<file path="config.mk">
export PLATFORM = ihp-sg13g2
export DESIGN_NAME = gate_arbiter
export DESIGN_NICKNAME = d
export VERILOG_FILES = /design/src/rtl/gate_pkg.sv /design/src/rtl/req_latch.sv /design/src/rtl/gate_arbiter.sv
export SDC_FILE = /design/constraint.sdc
export NUM_CORES = 1
export LEC_CHECK = 0
export ABC_AREA = 1
export BUFFER_PORTS_ARGS = -buffer_cell sg13g2_buf_2
export CORE_AREA = 35 35 98 101
export CTS_BUF_LIST = sg13g2_buf_4
export DETAILED_ROUTE_END_ITERATION = 10
export DIE_AREA = 0 0 133 136
export PLACE_DENSITY = 0.69
export SKIP_CTS_REPAIR_TIMING = 1
export SYNTH_ARGS = -nofsm -noshare
export SYNTH_HDL_FRONTEND = slang
export SYNTH_SLANG_ARGS = --single-unit
</file>
<file path="constraint.sdc">
create_clock -name clk -period 1.27 [get_ports clk]
set_input_delay 0.1905 -clock clk [delete_from_list [all_inputs] [get_ports clk]]
set_output_delay 0.1905 -clock clk [all_outputs]
set_load 0.02 [all_outputs]
</file>
<file path="src/rtl/gate_pkg.sv">
// Shared constants for the garage gate arbiter: state codes, gate directions,
// default capacity and a small sizing helper.
package gate_pkg;

   localparam int unsigned STATE_W = 3;

   localparam logic [STATE_W-1:0] ST_IDLE     = 3'd0;
   localparam logic [STATE_W-1:0] ST_OPEN_IN  = 3'd1;
   localparam logic [STATE_W-1:0] ST_OPEN_OUT = 3'd2;
   localparam logic [STATE_W-1:0] ST_CLOSE    = 3'd3;

   localparam logic DIR_IN  = 1'b1;
   localparam logic DIR_OUT = 1'b0;

   localparam int unsigned MAX_CARS_DEF = 50;

   function automatic int unsigned max_u(input int unsigned a, input int unsigned b);
      return (a > b) ? a : b;
   endfunction

endpackage

</file>
<file path="src/rtl/req_latch.sv">
// Rising-edge detector on a debounced request level feeding a sticky pending
// bit; the clear input wins over a coincident edge.
module req_latch (
   input  logic clk,
   input  logic reset,
   input  logic req,
   input  logic clr,
   output logic pending
);

   logic req_q;
   logic rise_c;

   assign rise_c = req & ~req_q;

   always_ff @(posedge clk or negedge reset) begin
      if (!reset) begin
         req_q   <= 1'b0;
         pending <= 1'b0;
      end else begin
         req_q <= req;
         if (clr) begin
            pending <= 1'b0;
         end else if (rise_c) begin
            pending <= 1'b1;
         end
      end
   end

endmodule

</file>
<file path="src/rtl/gate_arbiter.sv">
// Single-lane barrier controller: arbitrates entry/exit requests round-robin,
// sequences the gate and pulses the occupancy counter up or down.
module gate_arbiter
   import gate_pkg::*;
#(
   parameter int unsigned MAX_CARS     = MAX_CARS_DEF,
   parameter int unsigned PASS_TIMEOUT = 64,
   parameter int unsigned CLOSE_HOLD   = 4
) (
   input  logic                clk,
   input  logic                reset,
   input  logic                entry_req,
   input  logic                exit_req,
   input  logic                car_passed,
   input  logic [5:0]          count,
   output logic                gate_open,
   output logic                gate_dir,
   output logic                cnt_up,
   output logic                cnt_down,
   output logic                full,
   output logic                empty,
   output logic                reject,
   output logic                timeout,
   output logic [STATE_W-1:0]  state
);

   localparam int unsigned TIMER_W = $clog2(max_u(PASS_TIMEOUT, CLOSE_HOLD) + 1);
   localparam logic [TIMER_W-1:0] PASS_LAST = TIMER_W'(PASS_TIMEOUT - 1);
   localparam logic [TIMER_W-1:0] HOLD_LAST = TIMER_W'(CLOSE_HOLD - 1);

   logic               pend_in;
   logic               pend_out;
   logic               clr_in;
   logic               clr_out;
   logic [STATE_W-1:0] state_next;
   logic [TIMER_W-1:0] timer;
   logic [TIMER_W-1:0] timer_next;
   logic               last_served;
   logic               last_served_next;
   logic               rej_c;
   logic               passed_c;
   logic               expired_c;
   logic               gate_open_d;
   logic               gate_dir_d;
   logic               cnt_up_d;
   logic               cnt_down_d;
   logic               reject_d;
   logic               timeout_d;

   assign full  = (count >= 6'(MAX_CARS));
   assign empty = (count == 6'd0);

   req_latch u_entry_latch (
      .clk     (clk),
      .reset   (reset),
      .req     (entry_req),
      .clr     (clr_in),
      .pending (pend_in)
   );

   req_latch u_exit_latch (
      .clk     (clk),
      .reset   (reset),
      .req     (exit_req),
      .clr     (clr_out),
      .pending (pend_out)
   );

   // State, timer, round-robin pointer and registered outputs.
   always_ff @(posedge clk or negedge reset) begin
      if (!reset) begin
         state       <= ST_IDLE;
         timer       <= '0;
         last_served <= DIR_OUT;
         gate_open   <= 1'b0;
         gate_dir    <= 1'b0;
         cnt_up      <= 1'b0;
         cnt_down    <= 1'b0;
         reject      <= 1'b0;
         timeout     <= 1'b0;
      end else begin
         state       <= state_next;
         timer       <= timer_next;
         last_served <= last_served_next;
         gate_open   <= gate_open_d;
         gate_dir    <= gate_dir_d;
         cnt_up      <= cnt_up_d;
         cnt_down    <= cnt_down_d;
         reject      <= reject_d;
         timeout     <= timeout_d;
      end
   end

   // Grant decision, pass/timeout detection and close hold.
   always_comb begin
      state_next       = state;
      clr_in           = 1'b0;
      clr_out          = 1'b0;
      last_served_next = last_served;
      rej_c            = 1'b0;
      passed_c         = 1'b0;
      expired_c        = 1'b0;
      case (state)
         ST_IDLE: begin
            // With both pending, the side not served last time wins.
            if (pend_in && (!pend_out || (last_served == DIR_OUT))) begin
               clr_in = 1'b1;
               if (full) begin
                  rej_c = 1'b1;
               end else begin
                  state_next       = ST_OPEN_IN;
                  last_served_next = DIR_IN;
               end
            end else if (pend_out) begin
               clr_out = 1'b1;
               if (empty) begin
                  rej_c = 1'b1;
               end else begin
                  state_next       = ST_OPEN_OUT;
                  last_served_next = DIR_OUT;
               end
            end
         end
         ST_OPEN_IN, ST_OPEN_OUT: begin
            if (car_passed) begin
               passed_c   = 1'b1;
               state_next = ST_CLOSE;
            end else if (timer == PASS_LAST) begin
               expired_c  = 1'b1;
               state_next = ST_CLOSE;
            end
         end
         ST_CLOSE: begin
            if (timer == HOLD_LAST) begin
               state_next = ST_IDLE;
            end
         end
         default: state_next = ST_IDLE;
      endcase
      timer_next = ((state_next != state) || (state == ST_IDLE)) ? '0 : timer + TIMER_W'(1);
   end

   // Next values of the registered outputs.
   always_comb begin
      gate_open_d = 1'b0;
      gate_dir_d  = 1'b0;
      cnt_up_d    = 1'b0;
      cnt_down_d  = 1'b0;
      reject_d    = rej_c;
      timeout_d   = expired_c;
      if ((state_next == ST_OPEN_IN) || (state_next == ST_OPEN_OUT)) begin
         gate_open_d = 1'b1;
         gate_dir_d  = (state_next == ST_OPEN_IN) ? DIR_IN : DIR_OUT;
      end
      if (passed_c) begin
         cnt_up_d   = (state == ST_OPEN_IN);
         cnt_down_d = (state == ST_OPEN_OUT);
      end
   end

endmodule

</file>
# [Yosys cells after proc, flatten, opt, wreduce, memory -nomap -nowiden]
# Cells that the tools add are included.
[classes] bitwise_logic=5 muxes=37 addsub=1 n_lt_le_gt_ge=1 n_eq_ne=10 reduce_logical=12
[ops] cell="1-bit two-way mux" n=28
[ops] cell="3-bit two-way mux" n=7
[ops] cell="3-bit by 2-bit equality test with 1-bit output, second input constant" n=3
[ops] cell="3-bit one-hot mux with 3 select lines" n=1
[ops] cell="7-bit by 1-bit adder with 7-bit output, second input constant" n=1
[ops] cell="7-bit by 2-bit equality test with 1-bit output, second input constant" n=1
[ops] cell="7-bit by 6-bit equality test with 1-bit output, second input constant" n=1
[ops] cell="7-bit two-way mux" n=1
[ops] cell="3-bit by 1-bit equality test with 1-bit output, second input constant" n=2
[ops] cell="6-bit greater-or-equal comparator, second input constant" n=1
[ops] cell="6-bit zero test" n=1
[ops] cell="2-bit nonzero test" n=3
[ops] cell="4-bit AND reduction" n=1
[ops] cell="3-bit zero test" n=1
[ops] cell="1-bit logical OR" n=3
[ops] cell="3-bit != test" n=1
[ops] cell="1-bit inverter" n=3
[ops] cell="1-bit AND" n=2
[ops] cell="2-bit by 1-bit != test with 1-bit output, second input constant" n=1
[ops] cell="2-bit != test, second input constant" n=1
[ops] cell="2-bit OR reduction" n=1
[ops] cell="1-bit logical AND" n=1
[ops] cell="1-bit zero test" n=1
[word_totals] out_inout_bits=11 inputBits=11 register_bits=21 word_cells=79

# [Logic depth before layout (Yosys ltp)]
# Gate-level depths: netlist (run 1).
[depth] word_depth=8 ltp_mapped=11 mapped_depth_nobuf=11

# [Cells and area by module]
# Synthesis (run 1) repeated with hierarchy kept, for this count alone.
[unflattened] cells_unflattened=105 hier_area_um2=1778.1
[modules_own_cells] mod="gate_arbiter" n_inst=1 area_per_inst_um2=1506.0 cells_each=93 seq_area_each_um2=783.8
[modules_own_cells] mod="req_latch" n_inst=2 area_per_inst_um2=136.1 cells_each=6 seq_area_each_um2=98.0

# [Worst setup path before layout (run 1)]
# OpenSTA, ideal clock, no wires.
[synth_path] kind="register -> register" from="register timer[0]" to="register timer[0]" slack_ps=110 setup_ps=123 required_time_ps=1147 arrival_time_ps=1037 path_buffers=0 stages_incl_launch_ff=11 period_less_slack_ps=1160 path_cell_list="dfrbpq_1 > nand2_2 > nor3_2 > nand4_1 > nand2_1 > nand2_2 > nand2_2 > nand2_2 > nand2_2 > nand2_2 > nor2b_2"
[synth_between] elab_chain_len=7 word_cells_on_any_way=10 cone_classes="add/sub: 1; eq/ne: 3; mux: 5; reduce/logical: 1"
[synth_lines] element="start: declaration" line_no="gate_arbiter.sv:36" source="logic [TIMER_W-1:0] timer;"
[synth_lines] element="start signal: assignment" line_no="gate_arbiter.sv:83" source="timer <= timer_next;"
[synth_lines] element="7-bit by 6-bit equality test with 1-bit output" line_no="gate_arbiter.sv:128" source="end else if (timer == PASS_LAST) begin"
[synth_lines] element="3-bit two-way mux" line_no="gate_arbiter.sv:128"
[synth_lines] element="3-bit two-way mux" line_no="gate_arbiter.sv:125" source="if (car_passed) begin"
[synth_lines] element="3-bit one-hot mux with 3 select lines *" line_no="gate_arbiter.sv:103" source="case (state)"
[synth_lines] element="via state_next[1]" line_no="gate_arbiter.sv:35" source="logic [STATE_W-1:0] state_next;"
[synth_lines] element="3-bit != test *" line_no="gate_arbiter.sv:140" source="timer_next = ((state_next != state) || (state == ST_IDLE)) ? '0 : timer + TIMER_W'(1);"
[synth_lines] element="1-bit logical OR *" line_no="gate_arbiter.sv:140"
[synth_lines] element="7-bit two-way mux *" line_no="gate_arbiter.sv:140"
[synth_lines] element="via timer_next[0]" line_no="gate_arbiter.sv:37" source="logic [TIMER_W-1:0] timer_next;"
# The timed path passes the listed nets; every way through them passes the cells marked *.
# A chain may end at the register's enable or synchronous reset.

# [Worst setup path after layout (run 1)]
[layout_path] from="register timer[1]" to="register timer[2]"
# Same word-level chain as after synthesis.

==> key figures, run 1 <==
Finish
  • Filler instances: 211
  • Largest registers: timer (7), state (2)
  • Nets: 148
  • Area Overhead vs Synth: 19.62%
  • Fraction of the core area covered by cells at the end of the flow: 54.10%
  • Fraction of layout instances using a drive strength above 1: 35.56%
  • Number of flip-flops under the largest register name: 7
  • Reg with most FFs: timer
  • Count of antenna diodes in the layout: 0

Timing
  • Final number of setup-violating endpoints: 0
  • Max_slew headroom: 91.07%
  • Slew at the pin closest to its max-slew limit: 0.2238 ns
  • Number of max-fanout violations in the final report: 0
  • Final Max Slew Viols: 0
  • Clock Skew: 0.002935 ns
  • Fmax: 795.8 MHz
  • Post-layout worst setup margin: 0.01346 ns
  • Post-layout minimum cycle time: 1.257 ns
  • Count of final hold-check violations: 0
  • Period utilization: 98.94%
  • RSZ-0062 raised after global routing: yes

Floorplan
  • Number of placed I/O pins: 22
  • Total number of placement rows: 16
  • Area of the placeable core: 3803 µm²
  • Area of the die: 18090 µm²
  • Die H: 136 µm
  • Die Wd: 133 µm
  • N_taps: 0
  • Effective utilization at floorplan: 45.23%

Yosys
  • Share of the yosys chip area belonging to registers: 56.96%
  • Yosys Warn Count: 1
  • Largest cells by area after synthesis: sg13g2_dfrbpq_1, sg13g2_nand2_2, sg13g2_nor2b_2
  • #FFs+latches synth: 20
  • Syn avg cell area: 17.37 µm²
  • Number of standard cells after synthesis: 99
  • Biggest area consumer among synthesized cells: sg13g2_dfrbpq_1
  • Count of different cell masters after synthesis: 24
  • Most used standard cell by instance count after synthesis: sg13g2_dfrbpq_1
  • Net Count, Synth: 110
  • Share of the synthesized area in the top cell type: 56.96%
  • Top_reg_cell synth: sg13g2_dfrbpq_1
  • Post-synthesis instance area: 1720 µm²
  • Most frequent cells after synthesis: sg13g2_dfrbpq_1, sg13g2_nand2_2, sg13g2_nor2_1

CTS
  • Max Root-Sink Buffers: 2
  • H-tree depth reported by CTS: 2
  • Number of sinks handled by clock tree synthesis: 20
  • Root Buffer: sg13g2_buf_4
  • Clock latency at the later pin of the worst-skew pair: 0.18 ns
  • Clk pin slew, worst setup/hold paths: 0.04 ns
  • Number of buffers added by the clock tree synthesis step: 5
  • Clock tree from TritonCTS: built

Global route
  • Largest net degree at the start of global routing: 9
  • Total routing usage reported by global routing: 2.391%
  • First-pass GRT wire length: 4536 µm
  • Global-route congestion overflow total: 0
  • Number of antenna violations at the first check in global routing: 0
  • Number of global-route vias before repair: 719

Drt
  • DRC errors left: 0
  • Average wire length per cell after detail routing: 22.60 µm
  • DRT iter0 DRCs: 14
  • Average via count per standard cell: 5.319
  • Routed length on Metal2: 1686 µm
  • Routed Metal4 length: 40 µm
  • DR pass1 iterations: 4
  • Post-route antenna net violation count: 0
  • Topmost layer with routed signal wires: Metal4
  • Total number of vias: 718
  • Amount of wire on Metal3 after detailed routing: 1325 µm
  • WL final: 3051 µm

Critical path
  • Startpoint of the worst-slack reg-to-reg timing path: timer[1]
  • Critical path class: flip-flop to flip-flop
  • Maximum fanout along the worst path: 7
  • Data arrival time of the critical path: 1.32 ns
  • Worst setup path start: timer[1]
  • Data required time of the critical path: 1.33 ns
  • Critical path startpoint category: flip-flop
  • Nature of the critical path endpoint: flip-flop

Worst hold path
  • Hold path startpoint: exit_req
  • Path category of the worst min-delay check: primary input to flip-flop

Status
  • Status: finished, final reports clean

Power
  • Comb power frac: 33.7%
  • Static leakage: 120.4 nW
  • Clock network fraction of total power: 13.2%
  • Switch Pwr: 0.6089 mW
  • Largest vdd supply drop: 8.477 mV
  • Switching part of the total: 28.91%
  • Part of the power in registers: 53.1%
  • Pint: 1.497 mW
  • Pwr/cell area: 1024 nW/µm²

Place
  • Final GP Congestion: 0.4832
  • DP HPWL: 2487 µm
  • Setup slack after placement: 0.007739 ns
  • Count of input and output buffers: 20

Run
  • Max cap viols: 0
==> layout by cell type, fill, tap and decap left out <==
master           count
sg13g2_buf_2        20
sg13g2_dfrbpq_1     18
sg13g2_buf_1        12
sg13g2_nor2_1       10
sg13g2_nand2_2      10
sg13g2_inv_1         8
sg13g2_nand2_1       7
sg13g2_nor2b_2       7
sg13g2_nor3_1        5
sg13g2_a21oi_1       5
sg13g2_buf_4         5
sg13g2_nand3_1       4
sg13g2_nor2b_1       3
sg13g2_xor2_1        3
sg13g2_and2_1        2
sg13g2_inv_2         2
sg13g2_xnor2_1       2
sg13g2_nand2b_1      2
sg13g2_dfrbpq_2      2
sg13g2_nor3_2        1
sg13g2_nand4_1       1
sg13g2_nor2_2        1
sg13g2_o21ai_1       1
sg13g2_a21o_1        1
sg13g2_and3_1        1
sg13g2_a22oi_1       1
sg13g2_tielo         1
==> worst max-delay path, stage by stage (launching register included) <==
cell             delay (ns)
sg13g2_dfrbpq_2        0.19
sg13g2_nand2_2         0.08
sg13g2_nor3_2          0.11
sg13g2_nand4_1         0.24
sg13g2_nand2_1         0.10
sg13g2_nand2_2         0.08
sg13g2_nand2_2         0.05
sg13g2_nand2_2         0.05
sg13g2_nand2_2         0.03
sg13g2_nand2_2         0.14
sg13g2_nor2b_2         0.07
==> area by class of cell <==
class / count / area (µm²) / share of cell area [%]
timing repair buffer: 32 / 268.5 / 13.05
clock buffer: 5 / 72.58 / 3.527
inverter: 10 / 58.06 / 2.822
multi-input combinational: 67 / 667.7 / 32.45
tie: 1 / 7.258 / 0.3527
sequential: 20 / 983.4 / 47.80
==> final timing paths <==
| check | end | slack (ns) | depth (start not counted) |
|---|---|---|---|
| worst max register to register | timer[2] | 0.01 | 10 |
| min in group asynchronous | u_exit_latch.req_q | 0.22 | 1 |
| worst max-delay path | timer[2] | 0.01 | 10 |
| max in group asynchronous | timer[6] | 0.77 | 2 |
| worst min-delay path | u_exit_latch.req_q | 0.1 | 1 |
| worst min register to register | u_exit_latch.pending | 0.31 | 2 |
==> cells by family (layout without fill, tap and decap cells) <==
group	count (synthesis)	count (layout)	share of synthesized area, %
flops	20	20	56.96
other cells	1	1	0.4220
simple gates	54	54	30.06
compound gates	8	8	4.534
buf+inv	11	47	3.798
xor+xnor	5	5	4.220
==> metrics by stage <==
step	total power, mW	hold slack [ns]	TNS (ns)	instance area (µm²)	std cells
global route	2.214	0.08605	-0.5700	2058	135
global placement	1.767	0.2896	0	1931	123
detailed placement	1.777	0.2920	0	1931	123
finish	2.106	0.09901	0	2058	135
floorplan	1.596	0.2227	0	1720	99
CTS	2.062	0.09282	-0.04372	2003	128
==> power groups by stage <==
stage / Sequential, mW / Combinational (mW) / Clock [mW]
after floorplan: 1.17 / 0.425 / 0
after global placement: 1.13 / 0.641 / 0
after detailed placement: 1.13 / 0.650 / 0
after CTS: 1.12 / 0.656 / 0.287
after global routing: 1.13 / 0.784 / 0.304
final: 1.12 / 0.710 / 0.278
==> layer usage <==
| layer | up-vias | global-route usage (%) |
|---|---|---|
| Metal5 | - | 0 |
| Metal4 | 0 | 0 |
| Metal3 | 9 | 4.143 |
| Metal2 | 307 | 5.578 |
| Metal1 | 402 | - |
(Power assumes the default switching activity.)
==> inputs of run 2 (changes only) <==
--- a/config.mk
+++ b/config.mk
@@ -5,14 +5,14 @@
 export SDC_FILE = /design/constraint.sdc
 export NUM_CORES = 1
 export LEC_CHECK = 0
-export ABC_AREA = 1
 export BUFFER_PORTS_ARGS = -buffer_cell sg13g2_buf_2
 export CORE_AREA = 35 35 98 101
 export CTS_BUF_LIST = sg13g2_buf_4
 export DETAILED_ROUTE_END_ITERATION = 10
 export DIE_AREA = 0 0 133 136
-export PLACE_DENSITY = 0.69
+export PLACE_DENSITY = 0.68
 export SKIP_CTS_REPAIR_TIMING = 1
+export SLEW_MARGIN = 15
 export SYNTH_ARGS = -nofsm -noshare
 export SYNTH_HDL_FRONTEND = slang
 export SYNTH_SLANG_ARGS = --single-unit
==> key figures, run 2 <==
Status
  • Status: finished, final reports clean

Timing
  • Post-layout minimum cycle time: 1.131 ns
  • Count of final hold-check violations: 0
  • Slew at the pin closest to its max-slew limit: 0.2786 ns
  • Clock Skew: 0.001651 ns
  • Max_slew headroom: 88.89%
  • Setup TNS: 0 ns
  • Number of max-fanout violations in the final report: 0
  • Final number of setup-violating endpoints: 0
  • Period utilization: 89.05%
  • Worst hold margin: 0.09980 ns
  • Fmax: 884.2 MHz
  • RSZ-0062 raised after global routing: no
  • Final Max Slew Viols: 0

Place
  • Count of input and output buffers: 20
  • Final GP Congestion: 0.4742
  • DP HPWL: 2529 µm
  • Area of placed instances: 1916 µm²

Yosys
  • Top_reg_cell synth: sg13g2_dfrbpq_1
  • Largest cells by area after synthesis: sg13g2_dfrbpq_1, sg13g2_and2_1, sg13g2_a21oi_1
  • Syn avg cell area: 17.74 µm²
  • Biggest area consumer among synthesized cells: sg13g2_dfrbpq_1
  • Yosys Warn Count: 1
  • Most used standard cell by instance count after synthesis: sg13g2_dfrbpq_1
  • Share of the synthesized area in the top cell type: 58.13%
  • #FFs+latches synth: 20
  • Count of different cell masters after synthesis: 25
  • Share of the yosys chip area belonging to registers: 58.13%
  • Most frequent cells after synthesis: sg13g2_dfrbpq_1, sg13g2_and2_1, sg13g2_nor2_1
  • Net Count, Synth: 106
  • Number of standard cells after synthesis: 95
  • Post-synthesis instance area: 1686 µm²

CTS
  • Clk pin slew, worst setup/hold paths: 0.04 ns
  • Number of sinks handled by clock tree synthesis: 20
  • Clock latency at the later pin of the worst-skew pair: 0.18 ns
  • Number of buffers added by the clock tree synthesis step: 5
  • Clock tree from TritonCTS: built
  • Root Buffer: sg13g2_buf_4
  • Max Root-Sink Buffers: 2
  • H-tree depth reported by CTS: 2

Worst hold path
  • Hold Path End: u_entry_latch.req_q
  • Path category of the worst min-delay check: primary input to flip-flop
  • Count of cells along the worst hold path: 1
  • Hold path startpoint: entry_req

Critical path
  • Maximum fanout along the worst path: 5
  • Worst reg2reg path endpoint: timer[6]
  • Critical path startpoint category: flip-flop
  • Data required time of the critical path: 1.34 ns
  • Data arrival time of the critical path: 1.20 ns
  • Nature of the critical path endpoint: flip-flop
  • Depth of the worst register-to-register path: 6
  • Internal reg-to-reg setup slack: 0.14 ns
  • Critical path class: flip-flop to flip-flop
  • Startpoint of the worst-slack reg-to-reg timing path: timer[4]

Floorplan
  • N_taps: 0
  • Area of the die: 18090 µm²
  • Number of placed I/O pins: 22
  • Effective utilization at floorplan: 44.32%
  • Total number of placement rows: 16
  • Die H: 136 µm
  • Die Wd: 133 µm
  • Area of the placeable core: 3803 µm²

Global route
  • First-pass GRT wire length: 4802 µm
  • Number of global-route vias before repair: 790
  • Global-route congestion overflow total: 0
  • Number of antenna violations at the first check in global routing: 0
  • Total routing usage reported by global routing: 2.524%
  • Largest net degree at the start of global routing: 9

Drt
  • Post-route antenna net violation count: 0
  • Routed Metal4 length: 35 µm
  • DRT iter0 DRCs: 13
  • Average via count per standard cell: 5.795
  • Average wire length per cell after detail routing: 24.40 µm
  • Amount of wire on Metal3 after detailed routing: 1333 µm
  • DRC errors left: 0
  • WL final: 3099 µm
  • Routed length on Metal2: 1731 µm
  • Total number of vias: 736
  • DR pass1 iterations: 4

Finish
  • Count of antenna diodes in the layout: 0
  • Largest registers: timer (7), state (2)
  • Number of flip-flops under the largest register name: 7
  • Fraction of layout instances using a drive strength above 1: 19.69%
  • Fraction of the core area covered by cells at the end of the flow: 52.29%
  • Final cell area excluding filler cells: 1989 µm²
  • Area Overhead vs Synth: 17.98%
  • Nets: 140
  • Commonest non-fill, non-tap cells in the layout: sg13g2_dfrbpq_1, sg13g2_buf_2, sg13g2_and2_1, sg13g2_buf_1, sg13g2_nor2_1
  • Reg with most FFs: timer

Run
  • Max cap viols: 0

Power
  • Pwr/cell area: 948.5 nW/µm²
  • Largest vdd supply drop: 7.606 mV
  • Static leakage: 122.4 nW
run 2: area by class of cell:
type / count / area (µm²)
clock buffer: 5 / 72.58
fill: 222 / 1814
inverter: 7 / 38.10
multi-input combinational: 65 / 644.1
sequential: 20 / 979.8
tie: 1 / 7.258
timing repair buffer: 29 / 246.8
run 2: worst max-delay path by stage:
stage | from | endpoint | slack (ns) | cells past startpoint
6_report | timer[4] | timer[6] | 0.14 | 6
3_5_place_dp | count[1] | timer[6] | 0.09 | 7
2_1_floorplan | state[1] | timer[0] | 0.15 | 5
4_1_cts | state[1] | timer[0] | 0.15 | 6
3_3_place_gp | count[1] | timer[6] | 0.13 | 7
5_1_grt | timer[4] | timer[6] | 0.05 | 6
run 2: per-stage QoR:
| stage | instances | setup slack, ns | power (mW) |
|---|---|---|---|
| after floorplan | 95 | 0.1536 | 1.451 |
| after global placement | 122 | 0.1278 | 1.623 |
| after detailed placement | 122 | 0.09299 | 1.633 |
| after CTS | 127 | 0.1475 | 1.906 |
| after global routing | 127 | 0.04776 | 1.987 |
| final | 127 | 0.1390 | 1.886 |
run 2: per-layer routing:
layer	share of wire (%)	track usage [%]	vias to the layer above
Metal1	-	-	405
Metal2	56	6.161	325
Metal3	43	4.163	6
Metal5	0	0	-
Metal4	1.1	0	0
run 2: critical path, stage by stage, from the launching register on:
cell,delay [ns]
sg13g2_dfrbpq_1,0.22
sg13g2_nor3_1,0.15
sg13g2_nand4_1,0.16
sg13g2_a22oi_1,0.14
sg13g2_buf_1,0.16
sg13g2_o21ai_1,0.09
sg13g2_a21o_1,0.12
run 2: logic make-up after synthesis:
logic type | Yosys count | share of synthesized area (%)
AND/OR/NAND/NOR | 42 | 23.14
flip-flops | 20 | 58.13
AO/OA/AOI/OAI | 17 | 9.897
buffers and inverters | 9 | 3.229
XOR/XNOR | 6 | 5.167
other | 1 | 0.4306
run 2: power by group:
part	internal (mW)	total, mW	switching, mW
logic	0.215	0.496	0.281
clock network	0.144	0.268	0.123
registers	1.06	1.12	0.0579
total	1.42	1.89	0.463
==> inputs of run 3 (changes only) <==
--- a/config.mk
+++ b/config.mk
@@ -5,12 +5,12 @@
 export SDC_FILE = /design/constraint.sdc
 export NUM_CORES = 1
 export LEC_CHECK = 0
-export BUFFER_PORTS_ARGS = -buffer_cell sg13g2_buf_2
 export CORE_AREA = 35 35 98 101
 export CTS_BUF_LIST = sg13g2_buf_4
 export DETAILED_ROUTE_END_ITERATION = 10
 export DIE_AREA = 0 0 133 136
-export PLACE_DENSITY = 0.68
+export DONT_BUFFER_PORTS = 1
+export PLACE_DENSITY = 0.61
 export SKIP_CTS_REPAIR_TIMING = 1
 export SLEW_MARGIN = 15
 export SYNTH_ARGS = -nofsm -noshare
==> key figures, run 3 (synthesis gave the netlist of run 2 again) <==
CTS
  • Number of sinks handled by clock tree synthesis: 20
  • Clock tree from TritonCTS: built
  • Clk pin slew, worst setup/hold paths: 0.04 ns
  • Max Root-Sink Buffers: 2
  • H-tree depth reported by CTS: 2
  • Number of buffers added by the clock tree synthesis step: 5
  • Root Buffer: sg13g2_buf_4
  • Clock latency at the later pin of the worst-skew pair: 0.19 ns

Drt
  • Total number of vias: 648
  • Post-route antenna net violation count: 0
  • DRT iter0 DRCs: 20
  • WL final: 2919 µm
  • Average wire length per cell after detail routing: 27.54 µm
  • Average via count per standard cell: 6.113
  • DR pass1 iterations: 4
  • DRC errors left: 0

Timing
  • Count of final hold-check violations: 0
  • Final Max Slew Viols: 0
  • Max_slew headroom: 89.24%
  • Fmax: 895.6 MHz
  • Period utilization: 87.92%
  • RSZ-0062 raised after global routing: no
  • Slew at the pin closest to its max-slew limit: 0.2697 ns
  • Clock Skew: 0.005825 ns
  • Setup TNS: 0 ns
  • Worst hold margin: 0.03348 ns
  • Final number of setup-violating endpoints: 0
  • Post-layout minimum cycle time: 1.117 ns
  • Number of max-fanout violations in the final report: 0
  • Post-layout worst setup margin: 0.1534 ns

Critical path
  • CP Cell Sequence: and2_1 -> nand4_1 -> a22oi_1 -> buf_1 -> o21ai_1 -> a21o_1
  • Data arrival time of the critical path: 1.19 ns
  • Nature of the critical path endpoint: flip-flop
  • Data required time of the critical path: 1.35 ns
  • Buffer and inverter count on the worst path: 1
  • Critical path startpoint category: flip-flop
  • Slowest stage delay, CP: 0.21 ns
  • Critical path class: flip-flop to flip-flop
  • Family of cells with the greatest summed delay on the critical path: compound AO/OA/AOI/OAI gates
  • Cell type of the slowest stage on the worst timing path: sg13g2_dfrbpq_1
  • Maximum fanout along the worst path: 6

Global route
  • Number of global-route vias before repair: 704
  • Global-route congestion overflow total: 0
  • Total routing usage reported by global routing: 2.336%
  • Largest net degree at the start of global routing: 21
  • First-pass GRT wire length: 4550 µm
  • Number of antenna violations at the first check in global routing: 0

Finish
  • Number of flip-flops under the largest register name: 7
  • Commonest non-fill, non-tap cells in the layout: sg13g2_dfrbpq_1, sg13g2_and2_1, sg13g2_nor2_1
  • Fraction of the core area covered by cells at the end of the flow: 47.42%
  • Fraction of layout instances using a drive strength above 1: 6.604%
  • Largest registers: timer (7), state (2)
  • Reg with most FFs: timer
  • Nets: 119
  • Most common library cell in the layout ignoring fill and taps: sg13g2_dfrbpq_1
  • Area Overhead vs Synth: 6.997%
  • Count of antenna diodes in the layout: 0

Floorplan
  • Die H: 136 µm
  • Die Wd: 133 µm
  • Effective utilization at floorplan: 44.32%
  • Area of the die: 18090 µm²
  • Area of the placeable core: 3803 µm²
  • Number of placed I/O pins: 22
  • N_taps: 0
  • Total number of placement rows: 16

Place
  • DP HPWL: 2373 µm
  • Final GP Congestion: 0.4723
  • Setup slack after placement: 0.1476 ns
  • Count of input and output buffers: 0

Status
  • Status: finished, final reports clean

Power
  • Pwr/cell area: 1022 nW/µm²
  • Static leakage: 130.6 nW
  • Largest vdd supply drop: 5.070 mV
  • Final Power: 1.843 mW

Worst hold path
  • Path category of the worst min-delay check: primary input to flip-flop

Run
  • Max cap viols: 0
run 3: cell types whose count changed in the layout (fill, tap and decap cells not counted), sizes merged:
cell  before  now
buf       34   13
run 3: final timing paths:
path                               start                  to  slack, ns  depth (start not counted)
worst max-delay path            timer[0]            timer[6]       0.15                          6
worst min-delay path            exit_req  u_exit_latch.req_q       0.03                          0
worst max register to register  timer[0]            timer[6]       0.15                          6
worst min register to register  timer[0]            timer[0]       0.29                          1
max in group asynchronous          reset            gate_dir       1.14                          0
min in group asynchronous          reset            timer[3]       0.10                          0
run 3: final cells by class:
cell class              instances  area [µm²]
fillers                       232        1999
inverters                       7       38.10
flip-flops and latches         20       979.8
multi-input cells              65       644.1
clock buffers                   5       72.58
repair buffers                  8       61.69
tie cells                       1       7.258
run 3: power by group:
part | switching (mW) | internal (mW) | total, mW
Combinational | 0.230 | 0.185 | 0.415
Clock | 0.130 | 0.144 | 0.275
Sequential | 0.0873 | 1.07 | 1.15
Total | 0.448 | 1.39 | 1.84
run 3: worst register-to-register path, stage by stage (launching register included):
cell and delay, ns:
sg13g2_dfrbpq_1 0.21, sg13g2_and2_1 0.17, sg13g2_nand4_1 0.13, sg13g2_a22oi_1 0.13, sg13g2_buf_1 0.16, sg13g2_o21ai_1 0.09, sg13g2_a21o_1 0.11
run 3: per-layer routing:
metal	wire (µm)	share of wire (%)	track usage [%]	vias to the layer above
Metal4	23	0.79	0	0
Metal5	0	0	0	-
Metal3	1249	43	3.733	2
Metal1	-	-	-	362
Metal2	1647	56	5.857	284
run 3: metrics by stage:
stage / cells / instance area, µm²
finish: 106 / 1804
global route: 106 / 1804
CTS: 106 / 1804
detailed placement: 101 / 1731
global placement: 101 / 1731
floorplan: 95 / 1686
